<file path="config.mk">
export PLATFORM = ihp-sg13g2
export DESIGN_NAME = instr_encoder_flat
export DESIGN_NICKNAME = d
export VERILOG_FILES = /design/src/rtl/instr_encoder_if.sv /design/src/rtl/instr_encoder.sv /design/src/flat_wrapper.sv
export SDC_FILE = /design/constraint.sdc
export NUM_CORES = 1
export LEC_CHECK = 0
export CAP_MARGIN = 20
export CORE_ASPECT_RATIO = 0.75
export CORE_MARGIN = 25
export CORE_UTILIZATION = 60
export DETAILED_ROUTE_END_ITERATION = 10
export DONT_BUFFER_PORTS = 1
export PLACE_DENSITY = 0.86
export RECOVER_POWER = 25
export SETUP_SLACK_MARGIN = 0.5
export SYNTH_ARGS = -nofsm -noshare
export SYNTH_HDL_FRONTEND = slang
export SYNTH_SLANG_ARGS = --single-unit
export TNS_END_PERCENT = 1
</file>
<file path="constraint.sdc">
create_clock -name clk -period 2.6 [get_ports clk]
set_clock_uncertainty 0.05 [all_clocks]
set_input_delay 0.78 -clock clk [delete_from_list [all_inputs] [get_ports clk]]
set_output_delay 0.78 -clock clk [all_outputs]
set_load 0.005 [all_outputs]
</file>
<file path="src/rtl/instr_encoder_if.sv">
// Handshake bundle for instr_encoder: mnemonic/field producer side and
// encoded-word consumer side.
interface instr_encoder_if #(
  parameter int WIDTH = 32,
  parameter int DEPTH = 4
);
  localparam int CW = $clog2(DEPTH) + 1;

  logic             in_valid;
  logic             in_ready;
  logic [3:0]       in_mnem;
  logic [4:0]       in_rs;
  logic [4:0]       in_rt;
  logic [4:0]       in_rd;
  logic [5:0]       in_funct;
  logic [15:0]      in_imm;
  logic [25:0]      in_target;
  logic             out_valid;
  logic             out_ready;
  logic [WIDTH-1:0] out_instr;
  logic [WIDTH-1:0] out_addr;
  logic             illegal;
  logic [CW-1:0]    count;

  modport master (
    output in_valid, in_mnem, in_rs, in_rt, in_rd, in_funct, in_imm, in_target, out_ready,
    input  in_ready, out_valid, out_instr, out_addr, illegal, count
  );

  modport slave (
    input  in_valid, in_mnem, in_rs, in_rt, in_rd, in_funct, in_imm, in_target, out_ready,
    output in_ready, out_valid, out_instr, out_addr, illegal, count
  );
endinterface

</file>
<file path="src/rtl/instr_encoder.sv">
// Encodes mnemonic + fields into 32-bit instruction words and buffers them
// in a small FIFO, tagging each popped word with a running byte address.
module instr_encoder #(
  parameter int WIDTH = 32,
  parameter int DEPTH = 4
) (
  input logic          clk,
  input logic          reset,
  instr_encoder_if.slave bus
);
  localparam int PW = $clog2(DEPTH);
  localparam int CW = PW + 1;

  localparam logic [3:0] M_RTYPE = 4'd0;
  localparam logic [3:0] M_LW    = 4'd1;
  localparam logic [3:0] M_SW    = 4'd2;
  localparam logic [3:0] M_ADDI  = 4'd3;
  localparam logic [3:0] M_SUBI  = 4'd4;
  localparam logic [3:0] M_BEQ   = 4'd5;
  localparam logic [3:0] M_J     = 4'd6;
  localparam logic [3:0] M_JAL   = 4'd7;
  localparam logic [3:0] M_JR    = 4'd8;

  logic [WIDTH-1:0] mem_q [DEPTH];
  logic [PW-1:0]    wr_ptr_q, wr_ptr_d;
  logic [PW-1:0]    rd_ptr_q, rd_ptr_d;
  logic [CW-1:0]    count_q, count_d;
  logic [WIDTH-1:0] addr_q, addr_d;
  logic             illegal_q, illegal_d;

  logic [WIDTH-1:0] word;
  logic             legal;
  logic             accept;
  logic             push;
  logic             pop;

  always_comb begin
    word  = '0;
    legal = 1'b1;
    case (bus.in_mnem)
      M_RTYPE: word = {6'd0, bus.in_rs, bus.in_rt, bus.in_rd, 5'd0, bus.in_funct};
      M_JR:    word = {6'd0, bus.in_rs, 5'd0, 5'd0, 5'd0, 6'b001000};
      M_LW:    word = {6'd1, bus.in_rs, bus.in_rt, bus.in_imm};
      M_SW:    word = {6'd2, bus.in_rs, bus.in_rt, bus.in_imm};
      M_ADDI:  word = {6'd3, bus.in_rs, bus.in_rt, bus.in_imm};
      M_SUBI:  word = {6'd4, bus.in_rs, bus.in_rt, bus.in_imm};
      M_BEQ:   word = {6'd5, bus.in_rs, bus.in_rt, bus.in_imm};
      M_J:     word = {6'd7, bus.in_target};
      M_JAL:   word = {6'd8, bus.in_target};
      default: legal = 1'b0;
    endcase
  end

  // Readiness is purely occupancy-based so the producer never sees a
  // combinational path from out_ready.
  assign bus.in_ready  = (count_q < CW'(DEPTH));
  assign bus.out_valid = (count_q != '0);
  assign bus.out_instr = mem_q[rd_ptr_q];
  assign bus.out_addr  = addr_q;
  assign bus.illegal   = illegal_q;
  assign bus.count     = count_q;

  assign accept = bus.in_valid & bus.in_ready;
  assign push   = accept & legal;
  assign pop    = bus.out_valid & bus.out_ready;

  always_comb begin
    wr_ptr_d  = wr_ptr_q;
    rd_ptr_d  = rd_ptr_q;
    count_d   = count_q;
    addr_d    = addr_q;
    illegal_d = accept & ~legal;
    if (push) wr_ptr_d = wr_ptr_q + PW'(1);
    if (pop) begin
      rd_ptr_d = rd_ptr_q + PW'(1);
      addr_d   = addr_q + WIDTH'(4);
    end
    case ({push, pop})
      2'b10:   count_d = count_q + CW'(1);
      2'b01:   count_d = count_q - CW'(1);
      default: count_d = count_q;
    endcase
  end

  always_ff @(posedge clk or posedge reset) begin
    if (reset) begin
      wr_ptr_q  <= '0;
      rd_ptr_q  <= '0;
      count_q   <= '0;
      addr_q    <= '0;
      illegal_q <= 1'b0;
    end else begin
      wr_ptr_q  <= wr_ptr_d;
      rd_ptr_q  <= rd_ptr_d;
      count_q   <= count_d;
      addr_q    <= addr_d;
      illegal_q <= illegal_d;
    end
  end

  // Storage is deliberately left out of reset; occupancy alone decides validity.
  always_ff @(posedge clk) begin
    if (push) mem_q[wr_ptr_q] <= word;
  end
endmodule

</file>
<file path="src/flat_wrapper.sv">
// flat-port wrapper written by rule: the top's interface ports become plain ports
module instr_encoder_flat 
#(
  parameter int WIDTH = 32,
  parameter int DEPTH = 4
)
  (clk, reset, bus_in_valid, bus_in_mnem, bus_in_rs, bus_in_rt, bus_in_rd, bus_in_funct, bus_in_imm, bus_in_target, bus_out_ready, bus_in_ready, bus_out_valid, bus_out_instr, bus_out_addr, bus_illegal, bus_count);
  instr_encoder_if #(.WIDTH(WIDTH), .DEPTH(DEPTH)) bus_i ();
  input logic clk;
  input logic reset;
  input wire logic [$bits(bus_i.in_valid)-1:0] bus_in_valid;
  input wire logic [$bits(bus_i.in_mnem)-1:0] bus_in_mnem;
  input wire logic [$bits(bus_i.in_rs)-1:0] bus_in_rs;
  input wire logic [$bits(bus_i.in_rt)-1:0] bus_in_rt;
  input wire logic [$bits(bus_i.in_rd)-1:0] bus_in_rd;
  input wire logic [$bits(bus_i.in_funct)-1:0] bus_in_funct;
  input wire logic [$bits(bus_i.in_imm)-1:0] bus_in_imm;
  input wire logic [$bits(bus_i.in_target)-1:0] bus_in_target;
  input wire logic [$bits(bus_i.out_ready)-1:0] bus_out_ready;
  output wire logic [$bits(bus_i.in_ready)-1:0] bus_in_ready;
  output wire logic [$bits(bus_i.out_valid)-1:0] bus_out_valid;
  output wire logic [$bits(bus_i.out_instr)-1:0] bus_out_instr;
  output wire logic [$bits(bus_i.out_addr)-1:0] bus_out_addr;
  output wire logic [$bits(bus_i.illegal)-1:0] bus_illegal;
  output wire logic [$bits(bus_i.count)-1:0] bus_count;
  assign bus_i.in_valid = bus_in_valid;
  assign bus_i.in_mnem = bus_in_mnem;
  assign bus_i.in_rs = bus_in_rs;
  assign bus_i.in_rt = bus_in_rt;
  assign bus_i.in_rd = bus_in_rd;
  assign bus_i.in_funct = bus_in_funct;
  assign bus_i.in_imm = bus_in_imm;
  assign bus_i.in_target = bus_in_target;
  assign bus_i.out_ready = bus_out_ready;
  assign bus_in_ready = bus_i.in_ready;
  assign bus_out_valid = bus_i.out_valid;
  assign bus_out_instr = bus_i.out_instr;
  assign bus_out_addr = bus_i.out_addr;
  assign bus_illegal = bus_i.illegal;
  assign bus_count = bus_i.count;
  instr_encoder #(.WIDTH(WIDTH), .DEPTH(DEPTH)) u_core (.clk(clk), .reset(reset), .bus(bus_i));
endmodule
</file>
# [Word-level counts from Yosys, hierarchy flattened]
# Memory sizes are Yosys's and may differ from the RTL's.
# Cells that the tools add are included.
# Widths: inputs -> output; s select.
[op_classes] n_bitwise=5 n_addsub=5 n_reduce_logical=4 eq_ne=10 muxes=5 order_cmp=1
[op_table] operator="$pmux 30 s9" count=1
[op_table] operator="$add 32x3->32 const B" count=1
[op_table] operator="$eq 4x3->1 const B" count=4
[op_table] operator="$reduce_or 9->1" count=1
[op_table] operator="$eq 4x2->1 const B" count=2
[op_table] operator="$pmux 3 s2" count=1
[op_table] operator="$add 2x1->2 const B" count=2
[op_table] operator="$and 1x1->1" count=4
[op_table] operator="$eq 4x1->1 const B" count=1
[op_table] operator="$eq 4x4->1 const B" count=1
[op_table] operator="$logic_not 4->1" count=1
[op_table] operator="$add 3x1->3 const B" count=1
[op_table] operator="$lt 3x3->1 const B" count=1
[op_table] operator="$mux 1" count=3
[op_table] operator="$reduce_bool 3->1" count=1
[op_table] operator="$sub 3x1->3 const B" count=1
[op_table] operator="$eq 2x1->1 const B" count=1
[op_table] operator="$eq 2x2->1 const B" count=1
[op_table] operator="$reduce_bool 2->1" count=1
[op_table] operator="$not 1->1" count=1
[totals] wordCells=36 regBits=40 memories=1 ram_bits=120 output_inout_bits=70
[mem_list] name="u_core.mem_q" depth=4 word_bits=30 rd=1 rd_ports_with_merged_regs=0 write_ports=1 line_no="instr_encoder.sv:24" source="logic [WIDTH-1:0] mem_q [DEPTH];"

# [Depth between registers and ports, before layout]
# Gate-level depths: netlist of run 1.
[depth] depth_word=6 ltp_mapped=9 ltp_nobuf=4

# [Worst setup path after synthesis of run 1]
# OpenSTA, ideal clock, no wires.
[synth_path] path_type="input -> register" startpoint="in bus_in_mnem[0]" endpoint="mem u_core.mem_q[3][3] (netlist bit)" setup_ps=123 cell_stages=9 path_slack_ps=741 t_arrival_ps=1686 required_ps=2427 cell_sequence="buf_8 -> or3_1 -> buf_4 -> a21oi_2 -> buf_8 -> and3_1 -> buf_4 -> buf_8 -> mux2_1"
[synth_between] elab_chain_len=6
[synth_lines] item="start: declaration" line_no="flat_wrapper.sv:12" source="input wire logic [$bits(bus_i.in_mnem)-1:0] bus_in_mnem;"
[synth_lines] item="$eq 4x4->1 (tied with other cells)" line_no="instr_encoder.sv:40" source="case (bus.in_mnem)"
[synth_lines] item="$reduce_or 9->1 (no line)"
[synth_lines] item="$mux 1" line_no="instr_encoder.sv:40"
[synth_lines] item="$and 1x1->1" line_no="instr_encoder.sv:64" source="assign push = accept & legal;"
[synth_lines] item="$mux 1" line_no="instr_encoder.sv:103" source="if (push) mem_q[wr_ptr_q] <= word;"
[synth_lines] item="$mux 1 (not written as such)" line_no="instr_encoder.sv:103"
[synth_lines] item="end: declaration" line_no="instr_encoder.sv:24"
# Several ways; a longest one is shown, not always the timed one.

# [Worst setup path after layout of run 1]
[layout_path] startpoint="reg u_core.rd_ptr_q[0]" endpoint="out bus_out_instr[0]"
[layout_between] elab_chain_len=1
[layout_lines] item="start: declaration" line_no="instr_encoder.sv:26" source="logic [PW-1:0] rd_ptr_q, rd_ptr_d;"
[layout_lines] item="start signal: assignment" line_no="instr_encoder.sv:94" source="rd_ptr_q <= rd_ptr_d;"
[layout_lines] item="$mem_v2 4x30"
[layout_lines] item="end: declaration" line_no="flat_wrapper.sv:22" source="output wire logic [$bits(bus_i.out_instr)-1:0] bus_out_instr;"
# No other way between the ends.

==> run metrics, run 1 <==
RSZ-0062 raised after global routing true; Starting Density about three fifths; # rows 34; Power Dens Cells between 500 and 600 mW/mm2; CTS root buf buf_8; H-tree depth 5; Worst Reg-to-Reg Cells 5; 1st-pass router iterations 6; Die W between 200 and 250 um; Ant. Diodes 0; FF/Latch Area 0.00774 mm2; TritonCTS clock tree done; first-pass GRT wire length just over 40 mm; initial antenna violation count 0; period utilization roughly four fifths; Clock Sinks ~160; slew at the pin with the worst max-slew slack between 0.6 and 0.7 ns; Worst path max stage delay between 0.3 and 0.4 ns; Top Family by Delay on Critical Path multiplexers; # placed instances 693; post-route minimum period 2.09 ns; tap cells 0; Synth cell types 30; Die H ~180 um; Total GRT Usage just under 9%; Clock Latency Late Sink 0.37 ns; Layout area overhead 15.4%; via count of the first global-routing pass between 5,000 and 6,000; Critical Path, Cell by Cell buf_2 > mux4_1; Max Cap Viol 0; achievable frequency 478 MHz; worst relative slew slack between 70% and 80%; part of the power in combinational logic between 10% and 20%; placed cell areas about 0.014 mm2; cts bufs inserted around 50; vias per cell ~6.5; number of fill cells between 800 and 900; post-synth design cell area about 0.014 mm2; nets@finish 815; RR Endpoint u_core.mem_q[2][5]$_DFFE_PP_; Remaining Overflow, GRT 0; HP Start u_core.bus.out_addr[31]$_DFFE_PP0P_; syn avg cell area roughly 24 um2; Syn. warnings 1; Crit-path slowest cell mux4_1; leakage 529 nW; Post-Syn Instances between 500 and 600; post-route cell area between 0.015 and 0.02 mm2; Post-CTS Hold Buffers 0; post-synthesis sequential area ratio between 50% and 60%; Crit path required time around 1.8 ns; post-route DRC violation count 0; max-fanout violation count 1; largest net degree at the start of global routing 21; Pint approximately 7.5 mW; Hold Path Cell Cnt 1; Setup Buffers After CTS 0; Worst setup SP type flip-flop; share of post-route cells with drive strength above 1 8.20%; Hold Crit Class flip-flop to flip-flop; Seq pwr share 52.6%; Routed WL 26.9 mm; CORE AREA 0.0225 mm2; full die area approximately 0.041 mm2; fin. max-slew vios 0; endpoints failing setup 0; IR drop worst, VDD 11.3 mV; crit-path max FO 8; gpl congestion roughly 0.53; number of top-level pins 141; dpl hpwl slightly above 20 mm; Layout Cells excl Fill approximately 740; sw frac between 20% and 30%; worst-case clock buffer depth 3; NetSw around 1.9 mW; kind of end point of the critical path output pin; clock transition at the registers of the reported paths ~0.03 ns; Routed Antenna Nets 0; Crit path buffers/inverters 1; violated checks fanout limit; critical path class flip-flop to output pin; Clock power frac 28.1%; critical path arrival about 1.3 ns; post-detailed-route wirelength per cell ~36 um; Sum Neg Setup Slack 0 ns; worst r2r src u_core.bus.count[2]$_DFFE_PP0P_; Hold Path End u_core.bus.out_addr[31]$_DFFE_PP0P_; register bit total from synthesis approximately 160; Hold Vio Cnt, Final 0; outcome finished with violations; port bufs 0; number of DRC violations after detailed-routing iteration 0 406; Reg2Reg Setup Slack 1.02 ns; via count about 5,000; Multi-input gate area around 0.0054 mm2
## repair_timing
action                     4_1_cts  5_1_grt
pin swaps                        0        0
hold endpoints to repair         0        0
gates resized for setup          4        2
cloned                           0        0
setup endpoints to repair       24       30
## synth_stat cells
| cell type | n | area, um2 |
|---|---|---|
| nand2_1 | 31 | 225 |
| nor3_1 | 5 | 45.4 |
| inv_1 | 16 | 87.1 |
| tiehi | 1 | 7.26 |
| buf_4 | 7 | 102 |
| xnor2_1 | 30 | 435 |
| buf_8 | 11 | 259 |
| mux2_1 | 121 | 2200 |
| or3_1 | 1 | 12.7 |
| a21oi_1 | 7 | 63.5 |
| and2_1 | 11 | 99.8 |
| o21ai_1 | 13 | 118 |
| nor2_1 | 10 | 72.6 |
| xor2_1 | 6 | 87.1 |
| tielo | 1 | 7.26 |
| buf_2 | 11 | 99.8 |
| mux4_1 | 30 | 1140 |
| buf_1 | 18 | 131 |
| nand2b_1 | 2 | 18.1 |
| nor3_2 | 1 | 16.3 |
| a21o_1 | 5 | 63.5 |
| nand3b_1 | 3 | 38.1 |
| nor4_1 | 2 | 21.8 |
| nand3_1 | 35 | 318 |
| nor2b_1 | 2 | 18.1 |
| nor4_2 | 1 | 21.8 |
| a21oi_2 | 2 | 29.0 |
| dfrbpq_1 | 158 | 7740 |
| and3_1 | 5 | 63.5 |
| nand4_1 | 29 | 316 |
## kinds of logic after synthesis
group / share of synthesized area, %
AO/OA/AOI/OAI: 1.98
XOR/XNOR: 3.77
buffers and inverters: 4.90
flip-flops: 55.9
multiplexers: 24.1
other: 0.105
AND/OR/NAND/NOR: 9.28
## placed cells by master, fill, tap and decap left out, drive strengths merged
cell type	instances
a21o	5
a21oi	9
and2	11
and3	5
buf	92
dfrbpq	158
inv	18
mux2	121
mux4	30
nand2	31
nand2b	2
nand3	35
nand3b	3
nand4	29
nor2	10
nor2b	2
nor3	6
nor4	3
o21ai	13
or3	1
tiehi	120
tielo	4
xnor2	30
xor2	6
## power groups by stage
| stage | sequential (mW) | combinational [mW] | clock [mW] |
|---|---|---|---|
| after detailed placement | 4.96 | 1.81 | 0 |
| after CTS | 4.94 | 1.84 | 2.65 |
| after floorplan | 4.78 | 1.55 | 0 |
| after global routing | 5.01 | 1.96 | 2.76 |
| final | 4.94 | 1.81 | 2.64 |
| after global placement | 4.91 | 1.78 | 0 |
## metal layers
metal   routed length, um  track usage [%]
Metal4               1130            0.340
Metal3              10900             12.9
Metal5                  0                0
Metal2              14800             22.9
## worst max-delay path by stage
| stage | cells past startpoint | end | slack [ns] | from |
|---|---|---|---|---|
| global route | 2 | bus_out_instr[1] | 0.43 | u_core.rd_ptr_q[0]$_DFFE_PP0P_ |
| floorplan | 9 | u_core.mem_q[3][3]$_DFFE_PP_ | 0.74 | bus_in_mnem[0] |
| finish | 2 | bus_out_instr[0] | 0.51 | u_core.rd_ptr_q[0]$_DFFE_PP0P_ |
| CTS | 3 | bus_out_instr[1] | 0.48 | u_core.rd_ptr_q[1]$_DFFE_PP0P_ |
| global placement | 5 | u_core.mem_q[3][2]$_DFFE_PP_ | 0.54 | bus_in_mnem[1] |
| detailed placement | 5 | u_core.mem_q[3][2]$_DFFE_PP_ | 0.48 | bus_in_mnem[0] |
## cell type report
cell class | count | share of cell area, %
tie | 124 | 5.63
inverter | 16 | 0.545
sequential | 158 | 48.4
clock buffer | 49 | 9.41
timing repair buffer | 43 | 2.12
clock inverter | 2 | 0.0681
multi-input combinational | 352 | 33.8
## through the flow
step                hold WS [ns]  util [%]  power, mW  worst slack, ns
floorplan                  0.218         -       6.33            0.741
global route               0.276      71.2       9.74            0.431
detailed placement         0.259      64.4       6.77            0.478
CTS                        0.267      71.3       9.44            0.484
global placement           0.246      64.4       6.69            0.542
finish                     0.256      71.2       9.39            0.510
## sequential cells by signal, indices dropped and copies added, names as in the netlist
name,flops
u_core.bus.count,3
u_core.mem_q,120
u_core.wr_ptr_q,2
u_core.bus.illegal,1
u_core.bus.out_addr,30
u_core.rd_ptr_q,2
Note: power is estimated with default switching activity, not from simulation.
==> run 2, diff against run 1 <==
--- a/config.mk
+++ b/config.mk
@@ -5,13 +5,14 @@
 export SDC_FILE = /design/constraint.sdc
 export NUM_CORES = 1
 export LEC_CHECK = 0
+export ABC_AREA = 1
 export CAP_MARGIN = 20
 export CORE_ASPECT_RATIO = 0.75
 export CORE_MARGIN = 25
-export CORE_UTILIZATION = 60
+export CORE_UTILIZATION = 56
 export DETAILED_ROUTE_END_ITERATION = 10
 export DONT_BUFFER_PORTS = 1
-export PLACE_DENSITY = 0.86
+export PLACE_DENSITY = 0.84
 export RECOVER_POWER = 25
 export SETUP_SLACK_MARGIN = 0.5
 export SYNTH_ARGS = -nofsm -noshare
==> constraint.sdc (replaced) <==
create_clock -name clk -period 1.9 [get_ports clk]
set_clock_uncertainty 0.05 [all_clocks]
set_input_delay 0.57 -clock clk [delete_from_list [all_inputs] [get_ports clk]]
set_output_delay 0.57 -clock clk [all_outputs]
set_load 0.005 [all_outputs]
==> run 2 against run 1 <==
Compared with the run above: the run still ends with fanout limit unresolved; flip-flop and latch count stayed put; global-route usage increased by 0.14 points; via count increased by 18%; clock power up 36%; combinational power increased by 61%.
==> run metrics, run 2 <==
Worst setup SP type input pin (was flip-flop); Hold Vio Cnt, Final 0 (unchanged); Clock Latency Late Sink 0.37 ns (about the same); Post-Syn Instances 750 (was 575); Clock Sinks 158 (unchanged); Clock power frac 26.9% (was 28.1%); top post-synthesis cells by area dfrbpq_1 (58%), a21oi_1 (8.9%), mux2_1 (7.6%) (was dfrbpq_1 (56%), mux2_1 (16%), mux4_1 (8.3%)); 1st-pass router iterations 4 (was 6); gpl congestion 0.545 (was 0.535); Routed Antenna Nets 0 (unchanged); number of top-level pins 141 (unchanged); WHS 0.251 ns (was 0.256 ns); vias per cell 5.91 (was 6.53); placed cell areas 0.0146 mm2 (was 0.0145 mm2); outcome finished with violations (unchanged); Post-synth top cells dfrbpq_1 (158), a21oi_1 (132), nand2_1 (116), nor2_1 (80), mux2_1 (56) (was dfrbpq_1 (158), mux2_1 (121), nand3_1 (35), nand2_1 (31)); CORE AREA 0.0236 mm2 (was 0.0225 mm2); Die W 229 um (was 225 um); RR Endpoint u_core.bus.out_addr[16]$_DFFE_PP0P_ (was u_core.mem_q[2][5]$_DFFE_PP_); sw frac 24.0% (was 20.2%); Synth cell types 27 (was 30); post-synthesis sequential area ratio 57.8% (was 55.9%); clock transition at the registers of the reported paths 0.03 ns (about the same); TritonCTS clock tree done (unchanged); post-route minimum period approximately 1.7 ns; Crit path required time 2.08 ns (was 1.77 ns); fin util 70.5% (was 71.2%); Power Dens Cells 805 mW/mm2 (was 587 mW/mm2); fin. max-slew vios 0 (unchanged); register bit total from synthesis 158 (unchanged); Multi-input gate area 0.00513 mm2 (was 0.00541 mm2); FF/Latch Area 0.00774 mm2 (about the same); Syn. warnings 1 (unchanged); IR drop worst, VDD 30.8 mV (was 11.3 mV); commonest non-fill, non-tap cell in the layout dfrbpq_1 (unchanged); Post-CTS Hold Buffers 0 (unchanged); crit-path max FO 8 (unchanged); initial antenna violation count 0 (unchanged); share of post-route cells with drive strength above 1 12.9% (was 8.20%); fin worst setup slack 0.222 ns (was 0.510 ns); post-route DRC violation count 0 (unchanged); Hold Crit Class flip-flop to flip-flop (unchanged); kind of end point of the critical path flip-flop (was output pin); max-fanout violation count 1 (unchanged); max reg flops 120 (unchanged); achievable frequency about 600 MHz; Seq pwr share 51.2% (was 52.6%); Ant. Diodes 0 (unchanged); post-detailed-route wirelength per cell 28.9 um (was 36.1 um); worst r2r src u_core.bus.out_addr[2]$_DFFE_PP0P_ (was u_core.bus.count[2]$_DFFE_PP0P_); dpl hpwl 21.5 mm (was 20.5 mm); leakage 562 nW (was 529 nW); most frequent cells in the layout dfrbpq_1 (156), a21oi_1 (126), tiehi (120) (was dfrbpq_1 (157), mux2_1 (121), tiehi (120)); worst relative slew slack 87.4% (was 75.0%); CP most frequent cell nand2_2; CTS root buf buf_8 (unchanged); top_reg_cell synth dfrbpq_1 (unchanged); Reg2Reg Setup Slack 0.25 ns (was 1.02 ns); Starting Density 56.9% (was 61.7%); Synth top area share 57.8% (was 55.9%); first-pass GRT wire length 42.2 mm (was 40.6 mm); Pint 10.2 mW (was 7.49 mW); critical path arrival 1.86 ns (was 1.26 ns); tap cells 0 (unchanged); # rows 35 (was 34); Layout area overhead 23.8% (was 15.4%); Max Cap Viol 0 (unchanged); Worst path max stage delay 0.25 ns (was 0.34 ns); via count of the first global-routing pass 5,931 (was 5,177); Worst Reg-to-Reg Cells 10 (was 5); Routed WL 28.1 mm (was 26.9 mm); period utilization between 80 and 90%; post-synth design cell area 0.0134 mm2 (was 0.0139 mm2); endpoints failing setup 0 (unchanged); Pwr Total 13.4 mW (was 9.39 mW); count leader, synth dfrbpq_1 (unchanged); syn avg cell area 17.9 um2 (was 24.1 um2); part of the power in combinational logic 21.9% (was 19.3%); critical path class input pin to flip-flop (was flip-flop to output pin); nets@finish 1,042 (was 815); violated checks fanout limit (unchanged); number of fill cells 1,020 (was 893); Crit-path slowest cell nor3_1 (was mux4_1); port bufs 0 (unchanged); Die H 184 um (was 182 um); cts bufs inserted 49 (unchanged); via count 5,739 (was 4,861); number of DRC violations after detailed-routing iteration 0 329 (was 406); post-route cell area 0.0166 mm2 (was 0.0160 mm2); Yosys top cell by area dfrbpq_1 (unchanged); Layout Cells excl Fill 971 (was 744); Sum Neg Setup Slack 0 ns (unchanged); NetSw 3.20 mW (was 1.90 mW); slew at the pin with the worst max-slew slack 0.317 ns (was 0.627 ns); H-tree depth 5 (unchanged); CP startpoint bus_in_mnem[1] (was u_core.rd_ptr_q[0]$_DFFE_PP0P_); # placed instances 907 (was 693); Placement Setup Slack 0.0573 ns (was 0.478 ns); Critical Path, Cell by Cell nor3_1 > inv_1 > nand2_1 > nand2_2 > inv_2 > nand2_2 > nor2_2 > buf_2 > buf_1 > nor2_1 > a21oi_1 (was buf_2 > mux4_1); Setup crit end u_core.mem_q[3][19]$_DFFE_PP_ (was bus_out_instr[0]); worst-case clock buffer depth 3 (unchanged); RSZ-0062 raised after global routing true (unchanged); Total GRT Usage 8.88% (was 8.75%); largest net degree at the start of global routing 17 (was 21); Remaining Overflow, GRT 0 (unchanged); Biggest register u_core.mem_q (unchanged); full die area 0.0421 mm2 (was 0.0409 mm2)
[run 2: kinds of logic (layout without fill, tap and decap cells)]
family | count (synthesis) | in the layout | synth area share, %
DFF | 158 | 158 | 57.8
muxes | 56 | 56 | 7.58
AOI/OAI and AO/OA | 185 | 185 | 13.2
and+or+nand+nor | 247 | 247 | 14.4
xor gates and xnor gates | 26 | 26 | 2.82
other | 2 | 124 | 0.108
buffers and inverters | 76 | 175 | 4.14
[run 2: repair_timing]
action | CTS | global route
setup endpoints to repair | 96 | 169
setup buffers | 10 | 3
cloned | 0 | 0
hold endpoints to repair | 0 | 0
pin swaps | 10 | 5
gates resized for setup | 73 | 5
[run 2: power by group through the flow]
| stage | Combinational (mW) | Clock [mW] | Sequential [mW] |
|---|---|---|---|
| 2_1_floorplan | 1.80 | 0 | 6.63 |
| 3_3_place_gp | 2.37 | 0 | 6.80 |
| 6_report | 2.92 | 3.60 | 6.84 |
| 5_1_grt | 3.29 | 3.77 | 6.95 |
| 3_5_place_dp | 2.45 | 0 | 6.84 |
| 4_1_cts | 2.91 | 3.62 | 6.84 |
[run 2: how the worst min path moves through the flow]
stage / start / slack, ns / cells after the start / to
floorplan: u_core.bus.out_addr[31]$_DFFE_PP0P_ / 0.22 / 1 / u_core.bus.out_addr[31]$_DFFE_PP0P_
global placement: u_core.mem_q[0][19]$_DFFE_PP_ / 0.24 / 2 / u_core.mem_q[0][19]$_DFFE_PP_
detailed placement: u_core.mem_q[2][17]$_DFFE_PP_ / 0.24 / 2 / u_core.mem_q[2][17]$_DFFE_PP_
CTS: u_core.mem_q[2][23]$_DFFE_PP_ / 0.25 / 2 / u_core.mem_q[2][23]$_DFFE_PP_
global route: u_core.mem_q[2][20]$_DFFE_PP_ / 0.26 / 2 / u_core.mem_q[2][20]$_DFFE_PP_
finish: u_core.mem_q[0][10]$_DFFE_PP_ / 0.25 / 2 / u_core.mem_q[0][10]$_DFFE_PP_
[run 2: routing by layer]
layer | global-route usage, % | wire [um] | share of wire (%) | up-vias
Metal1 | - | - | - | 3009
Metal2 | 20.9 | 14600 | 52 | 2617
Metal3 | 15.1 | 12900 | 46 | 111
Metal4 | 0.0314 | 529 | 1.9 | 2
Metal5 | 0 | 28 | 0.10 | -
[run 2: cell type report]
type,count,share of cell area [%]
Sequential cell,158,46.7
Inverter,26,0.929
Tie cell,124,5.42
Timing Repair Buffer,98,6.94
Clock buffer,49,9.06
Multi-Input combinational cell,514,30.9
Clock inverter,2,0.0656
[run 2: critical path, delay by kind of cell]
| family | cells | cell delay [ns] |
|---|---|---|
| AND/OR/NAND/NOR | 6 | 0.67 |
| AO/OA/AOI/OAI | 1 | 0.08 |
| buffers and inverters | 4 | 0.53 |
==> run 3, diff against run 2 <==
--- a/config.mk
+++ b/config.mk
@@ -13,7 +13,7 @@
 export DETAILED_ROUTE_END_ITERATION = 10
 export DONT_BUFFER_PORTS = 1
 export PLACE_DENSITY = 0.84
-export RECOVER_POWER = 25
+export RECOVER_POWER = 50
 export SETUP_SLACK_MARGIN = 0.5
 export SYNTH_ARGS = -nofsm -noshare
 export SYNTH_HDL_FRONTEND = slang
==> run 3 against run 2 <==
Compared with the run above: largest cell class unchanged; the run still ends with fanout limit unresolved; final cell count is the same; sequential share of layout area grew 0.077 points; setup slack lost 0.037 ns.
==> run metrics, run 3 (synthesis results as in run 2) <==
via count of the first global-routing pass 5,931 (unchanged); worst-case clock buffer depth 3 (unchanged); Critical Path, Cell by Cell nor3_1 > inv_1 > nand2_1 > nand2_2 > nor3_1 > buf_1 > buf_2 > buf_1 > nor2_1 > a21oi_1 (was nor3_1 > inv_1 > nand2_1 > nand2_2 > inv_2 > nand2_2 > nor2_2 > buf_2 > buf_1 > nor2_1 > a21oi_1); Worst setup SP type input pin (unchanged); IR drop worst, VDD 30.7 mV (was 30.8 mV); max reg flops 120 (unchanged); violated checks fanout limit (unchanged); # rows 35 (unchanged); Hold Vio Cnt, Final 0 (unchanged); commonest non-fill, non-tap cell in the layout dfrbpq_1 (unchanged); port bufs 0 (unchanged); Ant. Diodes 0 (unchanged); Crit path required time 2.09 ns (was 2.08 ns); CTS root buf buf_8 (unchanged); Routed WL 28.1 mm (about the same); Worst path max stage delay 0.25 ns (about the same); Total GRT Usage 8.88% (unchanged); max-fanout violation count 1 (unchanged); post-route cell area 0.0166 mm2 (about the same); achievable frequency 583 MHz (was 596 MHz); CORE AREA 0.0236 mm2 (unchanged); slew at the pin with the worst max-slew slack 0.317 ns (about the same); RSZ-0062 raised after global routing true (unchanged); full die area 0.0421 mm2 (unchanged); Power Dens Cells 806 mW/mm2 (was 805 mW/mm2); Post-CTS Hold Buffers 0 (unchanged); Starting Density 56.9% (unchanged); share of post-route cells with drive strength above 1 11.9% (was 12.9%); Placement Setup Slack 0.0573 ns (unchanged); leakage 562 nW (about the same); largest net degree at the start of global routing 17 (unchanged); number of DRC violations after detailed-routing iteration 0 336 (was 329); post-route minimum period 1.71 ns (was 1.68 ns); tap cells 0 (unchanged); nets@finish 1,042 (unchanged); fin. max-slew vios 0 (unchanged); WHS 0.251 ns (unchanged); outcome finished with violations (unchanged); number of top-level pins 141 (unchanged); DR top layer Metal5 (unchanged); dpl hpwl 21.5 mm (unchanged); Biggest register u_core.mem_q (unchanged); clock transition at the registers of the reported paths 0.03 ns (about the same); kind of end point of the critical path flip-flop (unchanged); Max Cap Viol 0 (unchanged); Clock Sinks 158 (unchanged); TritonCTS clock tree done (unchanged); period utilization 90.2% (was 88.3%); Metal3 Wirelength 12.9 mm (about the same); first-pass GRT wire length 42.2 mm (unchanged); crit-path max FO 8 (unchanged); critical path class input pin to flip-flop (unchanged); post-detailed-route wirelength per cell 29.0 um (was 28.9 um); fin worst setup slack 0.185 ns (was 0.222 ns); Die H 184 um (unchanged); wl on Metal2 14.6 mm (about the same); placed cell areas 0.0146 mm2 (unchanged); Hold Crit Class flip-flop to flip-flop (unchanged); Routed Antenna Nets 0 (unchanged); critical path arrival 1.90 ns (was 1.86 ns); post-route DRC violation count 0 (unchanged); endpoints failing setup 0 (unchanged); WL Metal4 593 um (was 529 um); worst relative slew slack 87.4% (about the same); gpl congestion 0.545 (unchanged); initial antenna violation count 0 (unchanged); Die W 229 um (unchanged); Clock Latency Late Sink 0.37 ns (about the same); 1st-pass router iterations 4 (unchanged); Remaining Overflow, GRT 0 (unchanged); Layout area overhead 23.6% (was 23.8%); H-tree depth 5 (unchanged); vias per cell 5.91 (about the same); most frequent cells in the layout dfrbpq_1 (156), a21oi_1 (126), tiehi (120) (unchanged); Sum Neg Setup Slack 0 ns (unchanged); cts bufs inserted 49 (unchanged); Crit-path slowest cell nor3_1 (unchanged); via count 5,735 (was 5,739)
-- run 3: cell count changes in the layout (fill, tap and decap cells not counted) --
cell / before / now
nor2_2: 5 / 3
buf_4: 5 / 4
nor2_1: 78 / 80
buf_2: 25 / 20
nand2_1: 114 / 115
nand2_2: 4 / 3
buf_1: 46 / 52
-- run 3: routing by layer --
metal | vias up | track usage (%)
Metal3 | 121 | 15.1
Metal1 | 3008 | -
Metal2 | 2604 | 20.9
Metal5 | - | 0
Metal4 | 2 | 0.0314
-- run 3: area by class of cell --
cell class | count | area (um2)
clock buffer | 49 | 1500
clock inverter | 2 | 10.9
fill | 1027 | 6990
inverter | 26 | 154
multi-input combinational | 514 | 5120
sequential | 158 | 7740
tie | 124 | 900
timing repair buffer | 98 | 1140
-- run 3: what timing repair did --
| item | CTS | global route |
|---|---|---|
| resized for setup | 73 | 5 |
| setup buffers | 10 | 3 |
| pin swaps | 10 | 5 |
| endpoints found under the setup margin | 96 | 169 |
-- run 3: worst paths after layout --
kind | startpoint | to | slack, ns | cells after the start
hold reg to reg | u_core.mem_q[0][10]$_DFFE_PP_ | u_core.mem_q[0][10]$_DFFE_PP_ | 0.25 | 2
max in group asynchronous | reset | u_core.bus.out_addr[4]$_DFFE_PP0P_ | 0.95 | 3
setup reg to reg | u_core.bus.out_addr[2]$_DFFE_PP0P_ | u_core.bus.out_addr[16]$_DFFE_PP0P_ | 0.27 | 10
min in group asynchronous | reset | u_core.bus.out_addr[9]$_DFFE_PP0P_ | 0.34 | 1
setup / recovery | bus_in_mnem[1] | u_core.mem_q[0][7]$_DFFE_PP_ | 0.19 | 10
hold / removal | u_core.mem_q[0][10]$_DFFE_PP_ | u_core.mem_q[0][10]$_DFFE_PP_ | 0.25 | 2
-- run 3: worst max-delay path, delay by kind of cell --
kind	cells	cell delay (ns)
simple gates	5	0.59
buf+inv	4	0.68
compound gates	1	0.05
-- run 3: power breakdown --
part / internal (mW) / switching, mW
combinational: 1.38 / 1.53
sequential: 6.28 / 0.557
clock: 2.50 / 1.11
total: 10.2 / 3.20
-- run 3: per-stage QoR --
stage,instances,utilization (%),power [mW]
floorplan,872,-,8.43
global placement,907,62.0,9.17
detailed placement,907,62.0,9.29
CTS,968,70.3,13.4
global route,971,70.3,14.0
finish,971,70.3,13.4
